**config.mk**
```make
export PLATFORM = asap7
export DESIGN_NAME = stage_sequencer
export DESIGN_NICKNAME = d
export VERILOG_FILES = /design/src/rtl/stage_sequencer.sv
export SDC_FILE = /design/constraint.sdc
export NUM_CORES = 1
export LEC_CHECK = 0
export BUFFER_PORTS_ARGS = -buffer_cell BUFx2_ASAP7_75t_R
export CORE_ASPECT_RATIO = 1.4
export CORE_MARGIN = 0.5
export CORE_UTILIZATION = 35
export CORNER = BC
export CTS_CLUSTER_DIAMETER = 50
export CTS_CLUSTER_SIZE = 28
export DETAILED_ROUTE_END_ITERATION = 10
export GPL_ROUTABILITY_DRIVEN = 0
export PLACE_DENSITY_LB_ADDON = 0.1
export SLEW_MARGIN = 20
export SYNTH_ARGS = -nofsm -noshare
export SYNTH_HDL_FRONTEND = slang
export SYNTH_SLANG_ARGS = --single-unit
```
**constraint.sdc**
```tcl
# times in ps, capacitances in fF
create_clock -name clk -period 300 [get_ports clk]
set_input_delay 0 -clock clk [delete_from_list [all_inputs] [get_ports clk]]
set_output_delay 0 -clock clk [all_outputs]
set_load 2 [all_outputs]
```
**src/rtl/stage_sequencer.sv**
```systemverilog
// Four-stage instruction sequencer: one-hot stage enables, per-stage completion strobes,
// run/halt/single-step control and a stall hold, all registered on clk.
module stage_sequencer #(
    parameter int unsigned STAGE_CYCLES = 2,
    parameter int unsigned COUNT_WIDTH  = 16
) (
    input  logic                   clk,
    input  logic                   reset_n,
    input  logic                   run,
    input  logic                   halt_req,
    input  logic                   step_req,
    input  logic                   stall,
    output logic [0:3]             is_stage,
    output logic [0:3]             stage_done,
    output logic                   step_ack,
    output logic                   halted,
    output logic [COUNT_WIDTH-1:0] instr_count
);

    typedef enum logic [1:0] {
        HALTED,
        RUN,
        STEP
    } state_t;

    localparam logic [3:0] LAST_PHASE = 4'(STAGE_CYCLES - 1);

    state_t                 state, state_n;
    logic [3:0]             phase, phase_n;
    logic [0:3]             is_stage_n;
    logic [0:3]             stage_done_n;
    logic                   step_ack_n;
    logic [COUNT_WIDTH-1:0] instr_count_n;

    always_ff @(posedge clk or negedge reset_n) begin
        if (!reset_n) begin
            state       <= HALTED;
            phase       <= '0;
            is_stage    <= 4'b1000;
            stage_done  <= '0;
            step_ack    <= 1'b0;
            halted      <= 1'b1;
            instr_count <= '0;
        end else begin
            state       <= state_n;
            phase       <= phase_n;
            is_stage    <= is_stage_n;
            stage_done  <= stage_done_n;
            step_ack    <= step_ack_n;
            halted      <= (state_n == HALTED);
            instr_count <= instr_count_n;
        end
    end

    always_comb begin
        state_n       = state;
        phase_n       = phase;
        is_stage_n    = is_stage;
        stage_done_n  = '0;
        step_ack_n    = 1'b0;
        instr_count_n = instr_count;

        case (state)
            HALTED: begin
                is_stage_n = 4'b1000;
                phase_n    = '0;
                if (run && !halt_req) begin
                    state_n = RUN;
                end else if (step_req) begin
                    state_n = STEP;
                end
            end
            default: begin
                if (!stall) begin
                    if (phase == LAST_PHASE) begin
                        phase_n      = '0;
                        is_stage_n   = {is_stage[3], is_stage[0:2]};
                        stage_done_n = is_stage;
                        // Leaving stage3 is the instruction boundary: retire and decide halt.
                        if (is_stage[3]) begin
                            instr_count_n = instr_count + COUNT_WIDTH'(1);
                            if (state == STEP) begin
                                state_n    = HALTED;
                                step_ack_n = 1'b1;
                            end else if (halt_req || !run) begin
                                state_n = HALTED;
                            end
                        end
                    end else begin
                        phase_n = phase + 4'd1;
                    end
                end
            end
        endcase
    end

endmodule
```
After elaboration in Yosys (flattened, before gate mapping)

Cells that the tools add are included.

Bits in registers: 32
Bits of input ports: 6
Output and inout port bits: 26

Add/sub/neg operators: 2
Equal/unequal tests: 3
Multiplexer cells: 22
Bitwise operators: 2
Reductions and logical operators: 9

Operators with widths:

| operator                | count |
|---|---|
| $mux W4                 | 9 |
| $add A16 B1 Y16 const B | 1 |
| $mux W2                 | 8 |
| $mux W1                 | 5 |
| $add A4 B1 Y4 const B   | 1 |
| $eq A4 B1 Y1 const B    | 1 |
| $logic_not A2 Y1        | 2 |
| $reduce_and A4 Y1       | 1 |
| $eq A2 B2 Y1 const B    | 1 |
| $logic_not A1 Y1        | 2 |
| $ne A2 B1 Y1 const B    | 1 |
| $not A1 Y1              | 2 |
| $reduce_and A2 Y1       | 1 |
| $reduce_bool A2 Y1      | 1 |
| $logic_and A1 B1 Y1     | 1 |
| $logic_or A1 B1 Y1      | 1 |

Depth between registers and ports, before layout

Gate-level depths: netlist of the first run.

Depth after elaboration: 9
Gate-level depth with buffers: 6

Least setup slack after synthesis of the first run

No wires, ideal clock.

Kind: register to register
Start: reg state[0]
End: reg instr_count[15]
Data arrival time: 182.9 ps
Path slack: 101.8 ps
Stages on the path, launching flop included: 7
Buffers on the path: 2
Clock period less this slack: 198.2 ps
Cell sequence: DFFASRHQNx1 -> AND2x4 -> OR5x1 -> BUFx6f -> BUFx12f -> OR5x1 -> XNOR2x1

Cells in the longest elaborated chain, start to end: 3

RTL lines:

| what                        | line | RTL |
|---|---|---|
| from (decl)                 | 28   | `state_t state, state_n;` |
| from (signal assigned)      | 45   | `state <= state_n;` |
| $logic_not A2 Y1            | 63   | `case (state)` |
| $not A1 Y1 (no line)        | --   |  |
| $reduce_and A4 Y1 (no line) | --   |  |
| to (signal assigned)        | 51   | `instr_count <= instr_count_n;` |
| to (decl)                   | 17   | `output logic [COUNT_WIDTH-1:0] instr_count` |

Every way passes these cells.
A chain may end at the register's enable or synchronous reset.

Worst setup path after layout of the first run

Start: reg state[0]
End: reg instr_count[14]

Same word-level chain as after synthesis.

==> reports/qor.tcl, run 1 <==
set qor(outcome) {completed}
set qor(synth.lib_cells_used.distinct) 27
set qor(start_to_end_type_of_the_worst_setup_path) {reg2reg}
set qor(pin_count) 32
set qor(yosysTopAreaCellShare_pct) 53.6
set qor(grt_first_pass_wirelength_um) 641
set qor(starting_utilization_of_the_core_area_pct) 35.5
set qor(setup_tns_ps) 0
set qor(maxSlewViolCount) 0
set qor(share_of_post_route_cells_with_drive_strength_above_1_pct) 36.6
set qor(worst_path_largest_cell_delay_ps) 72
set qor(fillerInstances) 345
set qor(hpwl_um) 272
set qor(cts.repair.resized) 0
set qor(syn_area_per_cell_um2) 0.156
set qor(cts-htree-levels) 2
set qor(dr_wl_m3_um) 210
set qor(multiInputGateArea_um2) 8.62
set qor(p_leak_nw) 13.9
set qor(overflow) 0
set qor(grt_util_all_layers_pct) 6.31
set qor(m2_length_um) 124
set qor(number_of_buffers_created_by_cts) 5
set qor(clock.fmax_mhz) 4200
set qor(crit_family) {simple AND/OR/NAND/NOR gates}
set qor(clock_tree.buffer_depth) 2
set qor(final_nets) 230
set qor(critical_path.cell_chain) {AND2x4 -> OR5x1 -> OR5x1 -> XNOR2x2}
set qor(dpl.cell_count) 274
set qor(port_buffers) 31
set qor(detail_route.first_pass.iterations) 2
set qor(detailed_route_via_count) 1497
set qor(end_kind) {flop}
set qor(drtAntennaViolNets) 0
set qor(post_drt_wl_per_cell_um) 1.29
set qor(synthesis.instances) 145
set qor(final.period_utilization_pct) 79.3
set qor(worst_skew_pair_latency_ps) 37
set qor(final_cells) 294
set qor(critPathSlowestCell) {OR5x1_ASAP7_75t_R}
set qor(peakVddDrop_uv) 3000
set qor(cts_tree) {done}
set qor(wl_m4_um) 30
set qor(worstPathMaxFanout) 17
set qor(clk_root_buffer_cell) {BUFx2_ASAP7_75t_R}
set qor(chipHeight_um) 10.5
set qor(synth_area_leader_cell) {DFFASRHQNx1_ASAP7_75t_R}
set qor(slew_headroom_pct) 67.2
set qor(initial_detailed_routing_violation_count) 16
set qor(viasPerCell) 5.09
set qor(max_cap_viol_count) 0
set qor(cts.clk_slew.worst_paths_ps) 21
set qor(cp_data_arrival_time_ps) 262
set qor(design.die.area_um2) 81.9
set qor(regArea_um2) 12.1
set qor(chipWidth_um) 7.80
set qor(timing.critical_path.required_ps) 324
set qor(synth-warning-count) 1
set qor(worstPathBufferInverterCount) 0
set qor(topRoutingLayerUsed) {M5}
set qor(setup_violations) 0
set qor(min-delay-path-class) {in2reg}
set qor(areaGrowthSynthToFinish_pct) 30.0
set qor(drt_wl_total_um) 380
set qor(rows) 35
set qor(via_count_of_the_first_global_routing_pass) 1469
set qor(skew_ps) 3.59
set qor(reg2reg_slack_ps) 62
set qor(cts.sink_count) 32
set qor(worst_slew_pin_slew_ps) 105
set qor(synth-seq-area-share_pct) 53.6
set qor(syn_std_cell_area_um2) 22.6
set qor(largest_cells_by_area_after_synthesis) {DFFASRHQNx1_ASAP7_75t_R 54%, XNOR2x2_ASAP7_75t_R 6.4%, INVx1_ASAP7_75t_R 6.0%}
set qor(fp.coreArea_um2) 63.8
set qor(grt_max_degree) 31
set qor(rsz0062_at_grt) {false}
set qor(final_hold_viol_count) 0
set qor(power_density_nw_per_um2) 19200
set qor(cpMostUsedCell) {OR5x1_ASAP7_75t_R}
set qor(finalCriticalPeriod_ps) 238
set qor(drc) 0
set qor(startpoint_type) {flop}
set qor(ffs_latches_synth) 32
set qor(antenna-diode-count) 0
==> layout make-up <==
| type | count | area share, % |
|---|---|---|
| Multi-Input combinational cell | 78 | 29.3 |
| Inverter | 31 | 4.61 |
| Timing Repair Buffer | 44 | 10.9 |
| Sequential cell | 32 | 41.2 |
| Clock buffer | 7 | 2.28 |
| Tap cell | 70 | 6.94 |
| Tie cell | 32 | 4.76 |
==> repair_timing <==
action | in CTS | in global routing
setup buffers | 0 | 0
hold buffers | 13 | 0
hold endpoints to repair | 37 | 0
==> worst paths after layout <==
| path | endpoint | cells after the start | start |
|---|---|---|---|
| max | instr_count[14] | 4 | state[0] |
| min | state[1] | 5 | run |
| max reg2reg | instr_count[14] | 4 | state[0] |
| min reg2reg | instr_count[15] | 2 | instr_count[15] |
| max in group asynchronous | stage_done[3] | 6 | reset_n |
| min in group asynchronous | halted | 6 | reset_n |
==> per-stage QoR <==
| step | hold WS [ps] | setup WS (ps) | power [W] | instance area [um2] | utilization (%) |
|---|---|---|---|---|---|
| after global placement | 21.7 | 69.4 | 0.000461 | 27.8 | 43.6 |
| after global routing | 3.19 | 58.0 | 0.000586 | 29.4 | 46.1 |
| final | 4.54 | 62.0 | 0.000565 | 29.4 | 46.1 |
| after CTS | 3.13 | 63.4 | 0.000569 | 29.4 | 46.1 |
| after floorplan | -25.8 | 102 | 0.000413 | 24.0 | - |
| after detailed placement | 22.9 | 65.3 | 0.000464 | 27.8 | 43.6 |
==> tightest hold or removal path: stages <==
cell and delay [ps]:
BUFx2_ASAP7_75t_R 11, INVx1_ASAP7_75t_R 9, OR4x2_ASAP7_75t_R 13, OA211x2_ASAP7_75t_R 17
INVx1_ASAP7_75t_R 5
==> sequential cells by signal, summed over array words and instances, names as in the netlist <==
name,count
instr_count,16
is_stage,4
phase,4
stage_done,4
state,2
halted,1
step_ack,1
==> kinds of logic (layout without fill, tap and decap cells) <==
| kind of cell | after synthesis | count (layout) | share of synthesized area, % |
|---|---|---|---|
| XOR/XNOR | 14 | 14 | 10.1 |
| other | 1 | 32 | 0.193 |
| AO/OA/AOI/OAI | 12 | 12 | 6.06 |
| buffers and inverters | 34 | 82 | 8.12 |
| AND/OR/NAND/NOR | 52 | 52 | 21.9 |
| flip-flops | 32 | 32 | 53.6 |
==> synth_stat cells <==
master	count
XNOR2x1_ASAP7_75t_R	3
OAI21x1_ASAP7_75t_R	5
BUFx6f_ASAP7_75t_R	1
OR4x2_ASAP7_75t_R	1
OR2x2_ASAP7_75t_R	4
DFFASRHQNx1_ASAP7_75t_R	32
BUFx12f_ASAP7_75t_R	1
AND2x4_ASAP7_75t_R	1
NOR3x1_ASAP7_75t_R	1
OR5x1_ASAP7_75t_R	3
XNOR2x2_ASAP7_75t_R	9
INVx1_ASAP7_75t_R	31
OA211x2_ASAP7_75t_R	5
BUFx2_ASAP7_75t_R	1
NAND2x1_ASAP7_75t_R	9
AND2x2_ASAP7_75t_R	7
XOR2x2_ASAP7_75t_R	2
NOR2x1_ASAP7_75t_R	1
AO21x1_ASAP7_75t_R	1
OR3x1_ASAP7_75t_R	10
AND3x1_ASAP7_75t_R	5
AND5x1_ASAP7_75t_R	1
AND4x1_ASAP7_75t_R	2
AOI21x1_ASAP7_75t_R	1
TIEHIx1_ASAP7_75t_R	1
OR3x2_ASAP7_75t_R	2
OR4x1_ASAP7_75t_R	5
==> routing by layer <==
layer	track usage (%)	vias to the layer above
M7	0	-
M6	0	0
M5	2.41	0
M4	1.84	23
M3	13.8	71
M2	12.6	818
M1	-	585
==> power breakdown <==
group	leakage, nW	switching [W]	internal [W]
combinational	9.66	0.0000945	0.000110
sequential	3.73	0.0000548	0.000204
clock	0.489	0.0000524	0.0000491
==> layout by cell type, fill, tap and decap left out, types with 7 or more instances in the layout <==
cell type and instances:
TIEHIx1_ASAP7_75t_R 32, NAND2x1_ASAP7_75t_R 9, DFFASRHQNx1_ASAP7_75t_R 32, XNOR2x2_ASAP7_75t_R 9
INVx1_ASAP7_75t_R 31, AND2x2_ASAP7_75t_R 7, OR3x1_ASAP7_75t_R 10, BUFx2_ASAP7_75t_R 50
(Power assumes the default switching activity.)
==> run 2, diff against run 1 <==
--- a/config.mk
+++ b/config.mk
@@ -5,6 +5,7 @@
 export SDC_FILE = /design/constraint.sdc
 export NUM_CORES = 1
 export LEC_CHECK = 0
+export ABC_AREA = 1
 export BUFFER_PORTS_ARGS = -buffer_cell BUFx2_ASAP7_75t_R
 export CORE_ASPECT_RATIO = 1.4
 export CORE_MARGIN = 0.5
==> constraint.sdc (replaced) <==
# times in ps, capacitances in fF
create_clock -name clk -period 230 [get_ports clk]
set_input_delay 0 -clock clk [delete_from_list [all_inputs] [get_ports clk]]
set_output_delay 0 -clock clk [all_outputs]
set_load 2 [all_outputs]
==> reports/qor.tcl, run 2 <==
set qor(overflow) 0
set qor(cts-htree-levels) 2
set qor(end_kind) {flop}
set qor(final_hold_viol_count) 0
set qor(worst_hold_path.num_cells) 5
set qor(drt_wl_total_um) 412
set qor(syn_std_cell_area_um2) 25.4
set qor(ffs_latches_synth) 32
set qor(critical_path.cell_chain) {NAND2x2 -> NOR2x2 -> NAND3x2 -> NOR3x2 -> AND2x2 -> NOR2x2}
set qor(setup_violations) 0
set qor(chipWidth_um) 8.20
set qor(grt_util_all_layers_pct) 6.25
set qor(synth_compound_gate_area_share_pct) 8.50
set qor(antenna-diode-count) 0
set qor(cp_data_arrival_time_ps) 223
set qor(skew_ps) 3.54
set qor(final_cell_mix) {47 x BUFx2_ASAP7_75t_R, 34 x INVx1_ASAP7_75t_R, 32 x DFFASRHQNx1_ASAP7_75t_R, 32 x TIEHIx1_ASAP7_75t_R, 16 x NOR2x1_ASAP7_75t_R}
set qor(clock_tree.buffer_depth) 2
set qor(startpoint_type) {flop}
set qor(worst_path_largest_cell_delay_ps) 59
set qor(final_nets) 257
set qor(fillerInstances) 394
set qor(share_of_post_route_cells_with_drive_strength_above_1_pct) 35.7
set qor(viasPerCell) 4.89
set qor(worst_slew_pin_slew_ps) 96.1
set qor(largest_register_ffs) 16
set qor(maxSlewViolCount) 0
set qor(slew_headroom_pct) 70.0
set qor(yosys_most_used_dff) {DFFASRHQNx1_ASAP7_75t_R}
set qor(finalCriticalPeriod_ps) 197
set qor(synth_area_leader_cell) {DFFASRHQNx1_ASAP7_75t_R}
set qor(fin_area_um2) 32.7
set qor(chipHeight_um) 11.1
set qor(grt_max_degree) 31
set qor(registers.top_by_ff_count) {instr_count}
set qor(detail_route.first_pass.iterations) 2
set qor(syn_area_per_cell_um2) 0.148
set qor(synth.lib_cells_used.distinct) 24
set qor(drtAntennaViolNets) 0
set qor(max_cap_viol_count) 0
set qor(fin_worst_hold_slack_ps) 2.95
set qor(peakVddDrop_uv) 3580
set qor(yosys.area_share.simple_pct) 30.5
set qor(critPathSlowestCell) {DFFASRHQNx1_ASAP7_75t_R}
set qor(synthesis.instances) 171
set qor(outcome) {completed}
set qor(cpMostUsedCell) {NOR2x2_ASAP7_75t_R}
set qor(design.die.area_um2) 90.8
set qor(cts.sink_count) 32
set qor(port_buffers) 31
set qor(synth-warning-count) 1
set qor(start_to_end_type_of_the_worst_setup_path) {reg2reg}
set qor(min-delay-path-class) {in2reg}
set qor(largest_cells_by_area_after_synthesis) {DFFASRHQNx1_ASAP7_75t_R 48%, INVx1_ASAP7_75t_R 5.9%, XOR2x2_ASAP7_75t_R 5.7%}
set qor(clk_root_buffer_cell) {BUFx2_ASAP7_75t_R}
set qor(grt_first_pass_wirelength_um) 697
set qor(post-layout-total-power_w) 0.000492
set qor(worst_r2r_path_depth) 6
set qor(yosys.area_share.adder_pct) 0
set qor(synth_comb_area_leader) {simple AND/OR/NAND/NOR gates}
set qor(rows) 37
set qor(power_density_nw_per_um2) 15100
set qor(synth_most_common_cell) {INVx1_ASAP7_75t_R}
set qor(fp.coreArea_um2) 71.2
set qor(pin_count) 32
set qor(initial_detailed_routing_violation_count) 7
set qor(areaGrowthSynthToFinish_pct) 28.7
set qor(setup_slack_ps) 33.1
set qor(placedInstanceArea_um2) 31.2
set qor(p_leak_nw) 16.2
set qor(post_synth_xor_area_fraction_pct) 6.38
set qor(worstPathMaxFanout) 7
set qor(post_drt_wl_per_cell_um) 1.26
set qor(rsz0062_at_grt) {false}
set qor(via_count_of_the_first_global_routing_pass) 1539
set qor(cts_tree) {done}
set qor(final.period_utilization_pct) 85.6
set qor(starting_utilization_of_the_core_area_pct) 35.6
set qor(drc) 0
set qor(hpwl_um) 301
set qor(timing.critical_path.required_ps) 256
set qor(synth-seq-area-share_pct) 47.8
set qor(number_of_buffers_created_by_cts) 5
set qor(yosysTopAreaCellShare_pct) 47.8
set qor(worst_skew_pair_latency_ps) 39
set qor(preCtsSetupSlack_ps) 36.2
set qor(postSynth.asyncResetShare_pct) 100
set qor(synth_commonest_cells) {34 x INVx1_ASAP7_75t_R, 32 x DFFASRHQNx1_ASAP7_75t_R, 16 x NOR2x1_ASAP7_75t_R}
set qor(layout_commonest_cell) {BUFx2_ASAP7_75t_R}
set qor(setup_tns_ps) 0
set qor(detailed_route_via_count) 1594
set qor(clock.fmax_mhz) 5080
set qor(cts.clk_slew.worst_paths_ps) 26
==> run 2: cell types whose count changed in the layout (fill, tap and decap cells not counted), sizes merged, moves of 4 or more <==
cell / before / now
NAND2: 9 / 20
OR3: 12 / 0
OR4: 6 / 1
NOR2: 1 / 23
AOI21: 1 / 5
INV: 31 / 39
XOR2: 2 / 10
XNOR2: 12 / 0
AO21: 1 / 9
NAND3: 0 / 4
OA211: 5 / 1
==> run 2: kinds of logic after synthesis <==
kind of cell | Yosys count
and+or+nand+nor | 70
buffers and inverters | 37
DFF | 32
AOI/OAI and AO/OA | 21
xor gates and xnor gates | 10
other | 1
==> run 2: metal layers <==
layer	share of wire (%)	track usage [%]	vias up	routed length, um
M7	0	0	-	0
M6	0	0	0	0
M5	3.6	2.70	0	15
M4	6.1	2.52	18	25
M3	50	12.5	59	208
M2	40	13.0	878	163
M1	-	-	639	-
==> run 2: worst max-delay path: cells and delay by family (launching register included) <==
family	cells	cell delay [ps]
flops	1	59
simple gates	6	123
==> run 2: area by class of cell <==
| type | count | area [um2] | share of cell area [%] |
|---|---|---|---|
| clock inverters | 2 | 0.175 | 0.535 |
| inverters | 37 | 1.69 | 5.18 |
| clock buffers | 6 | 0.539 | 1.65 |
| flip-flops and latches | 32 | 12.1 | 37.1 |
| tie cells | 32 | 1.40 | 4.28 |
| well taps | 74 | 2.16 | 6.60 |
| multi-input cells | 101 | 11.5 | 35.3 |
| repair buffers | 42 | 3.06 | 9.37 |
==> run 2: metrics by stage <==
step,instances,utilization [%]
2_1_floorplan,202,-
3_3_place_gp,307,43.8
3_5_place_dp,307,43.8
4_1_cts,326,45.9
5_1_grt,326,45.9
6_report,326,45.9
==> run 2: report_power, final <==
part | internal (W) | leakage (nW) | switching [W]
clock network | 0.0000543 | 0.500 | 0.0000797
registers | 0.000190 | 3.54 | 0.0000317
logic | 0.0000589 | 12.2 | 0.0000778
==> run 2: path summary, 6_finish.rpt <==
path,start,endpoint,slack (ps)
setup / recovery,phase[1],instr_count[14],33
hold / removal,run,state[0],3
setup reg to reg,phase[1],instr_count[14],33
hold reg to reg,is_stage[0],stage_done[0],47
max in group asynchronous,reset_n,instr_count[15],175
min in group asynchronous,reset_n,halted,10
==> run 2: timing repair <==
action | in CTS | in global routing
hold buffers | 11 | 0
gates resized for setup | 0 | 0
setup buffers | 0 | 0
endpoints found under the hold margin | 40 | 0
==> run 3, diff against run 2 <==
--- a/config.mk
+++ b/config.mk
@@ -9,14 +9,13 @@
 export BUFFER_PORTS_ARGS = -buffer_cell BUFx2_ASAP7_75t_R
 export CORE_ASPECT_RATIO = 1.4
 export CORE_MARGIN = 0.5
-export CORE_UTILIZATION = 35
+export CORE_UTILIZATION = 30
 export CORNER = BC
 export CTS_CLUSTER_DIAMETER = 50
 export CTS_CLUSTER_SIZE = 28
 export DETAILED_ROUTE_END_ITERATION = 10
 export GPL_ROUTABILITY_DRIVEN = 0
 export PLACE_DENSITY_LB_ADDON = 0.1
-export SLEW_MARGIN = 20
 export SYNTH_ARGS = -nofsm -noshare
 export SYNTH_HDL_FRONTEND = slang
 export SYNTH_SLANG_ARGS = --single-unit
==> reports/qor.tcl, run 3 (synthesis gave the netlist of run 2 again) <==
set qor(post_drt_wl_per_cell_um) 1.28
set qor(final_cell_mix) {41 x BUFx2_ASAP7_75t_R, 34 x INVx1_ASAP7_75t_R, 32 x DFFASRHQNx1_ASAP7_75t_R, 32 x TIEHIx1_ASAP7_75t_R, 16 x NOR2x1_ASAP7_75t_R}
set qor(wl_m4_um) 27
set qor(detail_route.first_pass.iterations) 2
set qor(critical_path.cell_chain) {NAND2x2 -> NOR2x2 -> NAND3x2 -> NOR3x2 -> AND2x2 -> NOR2x2}
set qor(final_hold_viol_count) 0
set qor(final.period_utilization_pct) 84.9
set qor(cts.sink_count) 32
set qor(share_of_post_route_cells_with_drive_strength_above_1_pct) 35.2
set qor(detailed_route_via_count) 1607
set qor(cts_tree) {done}
set qor(p_leak_nw) 16.4
set qor(viasPerCell) 4.87
set qor(placedInstanceArea_um2) 31.3
set qor(min-delay-path-class) {in2async}
set qor(reg2reg_slack_ps) 35
set qor(antenna-diode-count) 0
set qor(overflow) 0
set qor(start_to_end_type_of_the_worst_setup_path) {reg2reg}
set qor(starting_utilization_of_the_core_area_pct) 30.4
set qor(cpMostUsedCell) {NOR2x2_ASAP7_75t_R}
set qor(setup_slack_ps) 34.8
set qor(reg2reg_from) {phase[1]}
set qor(crit_family) {simple AND/OR/NAND/NOR gates}
set qor(setup_violations) 0
set qor(cts.repair.resized) 0
set qor(dr_wl_m3_um) 219
set qor(max_cap_viol_count) 0
set qor(worst_skew_pair_latency_ps) 41
set qor(clock_tree.buffer_depth) 2
set qor(clock.fmax_mhz) 5120
set qor(worst_slew_pin_slew_ps) 99.0
set qor(preCtsSetupSlack_ps) 35.2
set qor(number_of_buffers_created_by_cts) 5
set qor(end_kind) {flop}
set qor(critPathSlowestCell) {DFFASRHQNx1_ASAP7_75t_R}
set qor(grt_util_all_layers_pct) 5.69
set qor(rows) 40
set qor(pin_count) 32
set qor(worstPathBufferInverterCount) 0
set qor(drt_wl_total_um) 424
set qor(slew_headroom_pct) 69.1
set qor(fin_worst_hold_slack_ps) 0.502
set qor(fin_area_um2) 32.9
set qor(startpoint_type) {flop}
set qor(areaGrowthSynthToFinish_pct) 29.7
set qor(initial_detailed_routing_violation_count) 26
set qor(grt_first_pass_wirelength_um) 718
set qor(power_density_nw_per_um2) 15800
set qor(layout_commonest_cell) {BUFx2_ASAP7_75t_R}
set qor(largest_register_ffs) 16
set qor(peakVddDrop_uv) 3780
set qor(maxSlewViolCount) 0
set qor(worst_path_largest_cell_delay_ps) 57
set qor(drc) 0
set qor(hpwl_um) 315
set qor(design.die.area_um2) 104
set qor(cts-htree-levels) 2
set qor(topRoutingLayerUsed) {M5}
set qor(worst_r2r_endpoint) {instr_count[14]}
set qor(outcome) {completed}
set qor(setup_tns_ps) 0
set qor(skew_ps) 2.21
set qor(m2_length_um) 161
set qor(chipWidth_um) 8.77
set qor(timing.critical_path.required_ps) 258
set qor(fillerInstances) 466
set qor(grt_max_degree) 31
set qor(chipHeight_um) 11.9
set qor(drtAntennaViolNets) 0
set qor(worst_r2r_path_depth) 6
set qor(final_nets) 256
set qor(finalCriticalPeriod_ps) 195
set qor(clk_root_buffer_cell) {BUFx4_ASAP7_75t_R}
set qor(via_count_of_the_first_global_routing_pass) 1592
set qor(fp.coreArea_um2) 83.4
set qor(rsz0062_at_grt) {false}
set qor(worstPathMaxFanout) 7
set qor(registers.top_by_ff_count) {instr_count}
set qor(cp_data_arrival_time_ps) 223
set qor(port_buffers) 31
set qor(cts.clk_slew.worst_paths_ps) 14
[run 3: cell count changes in the layout (fill, tap and decap cells not counted)]
| cell | change |
|---|---|
| BUFx2_ASAP7_75t_R | -6 |
| INVx4_ASAP7_75t_R | -2 |
| BUFx8_ASAP7_75t_R | +1 |
| BUFx4_ASAP7_75t_R | +5 |
[run 3: layout make-up]
type	instances	area (um2)	area share, %
Multi-Input combinational cell	101	11.5	35.0
Timing Repair Buffer	41	2.99	9.08
Inverter	37	1.69	5.14
Tie cell	32	1.40	4.25
Sequential cell	32	12.1	36.8
Tap cell	80	2.33	7.09
Clock buffer	7	0.860	2.61
[run 3: metrics by stage]
step / util [%] / total power, W / std cells
floorplan: - / 0.000330 / 202
global placement: 37.6 / 0.000361 / 313
detailed placement: 37.6 / 0.000361 / 313
CTS: 39.5 / 0.000526 / 330
global route: 39.5 / 0.000541 / 330
finish: 39.5 / 0.000520 / 330
[run 3: repair_timing]
action                                 4_1_cts  5_1_grt
setup buffers                                0        0
endpoints found under the hold margin       40        0
hold buffers                                10        0
setup endpoints to repair                    0        0
[run 3: power breakdown]
| part | internal, W | switching (W) | leakage [nW] |
|---|---|---|---|
| Sequential | 0.000191 | 0.0000314 | 3.54 |
| Clock | 0.0000908 | 0.0000700 | 0.685 |
| Combinational | 0.0000586 | 0.0000785 | 12.1 |
| Total | 0.000340 | 0.000180 | 16.4 |
[run 3: worst max-delay path by stage]
stage / from / endpoint / slack [ps] / depth (start not counted)
final: phase[1] / instr_count[14] / 35 / 6
after global routing: phase[1] / instr_count[14] / 25 / 6
after CTS: phase[1] / instr_count[14] / 33 / 6
after detailed placement: phase[1] / instr_count[14] / 35 / 6
after global placement: phase[1] / instr_count[14] / 38 / 6
after floorplan: phase[1] / instr_count[14] / 46 / 6
[run 3: layer usage]
metal / GRT usage [%] / up-vias
M2: 11.6 / 895
M6: 0 / 0
M1: - / 635
M4: 2.14 / 21
M5: 2.57 / 0
M3: 11.6 / 56
M7: 0 / -
[run 3: worst reg2reg max path: stages (launching register included)]
cell and delay (ps):
DFFASRHQNx1_ASAP7_75t_R 57, NAND2x2_ASAP7_75t_R 21, NOR2x2_ASAP7_75t_R 19, NAND3x2_ASAP7_75t_R 30, NOR3x2_ASAP7_75t_R 25, AND2x2_ASAP7_75t_R 24
NOR2x2_ASAP7_75t_R 7
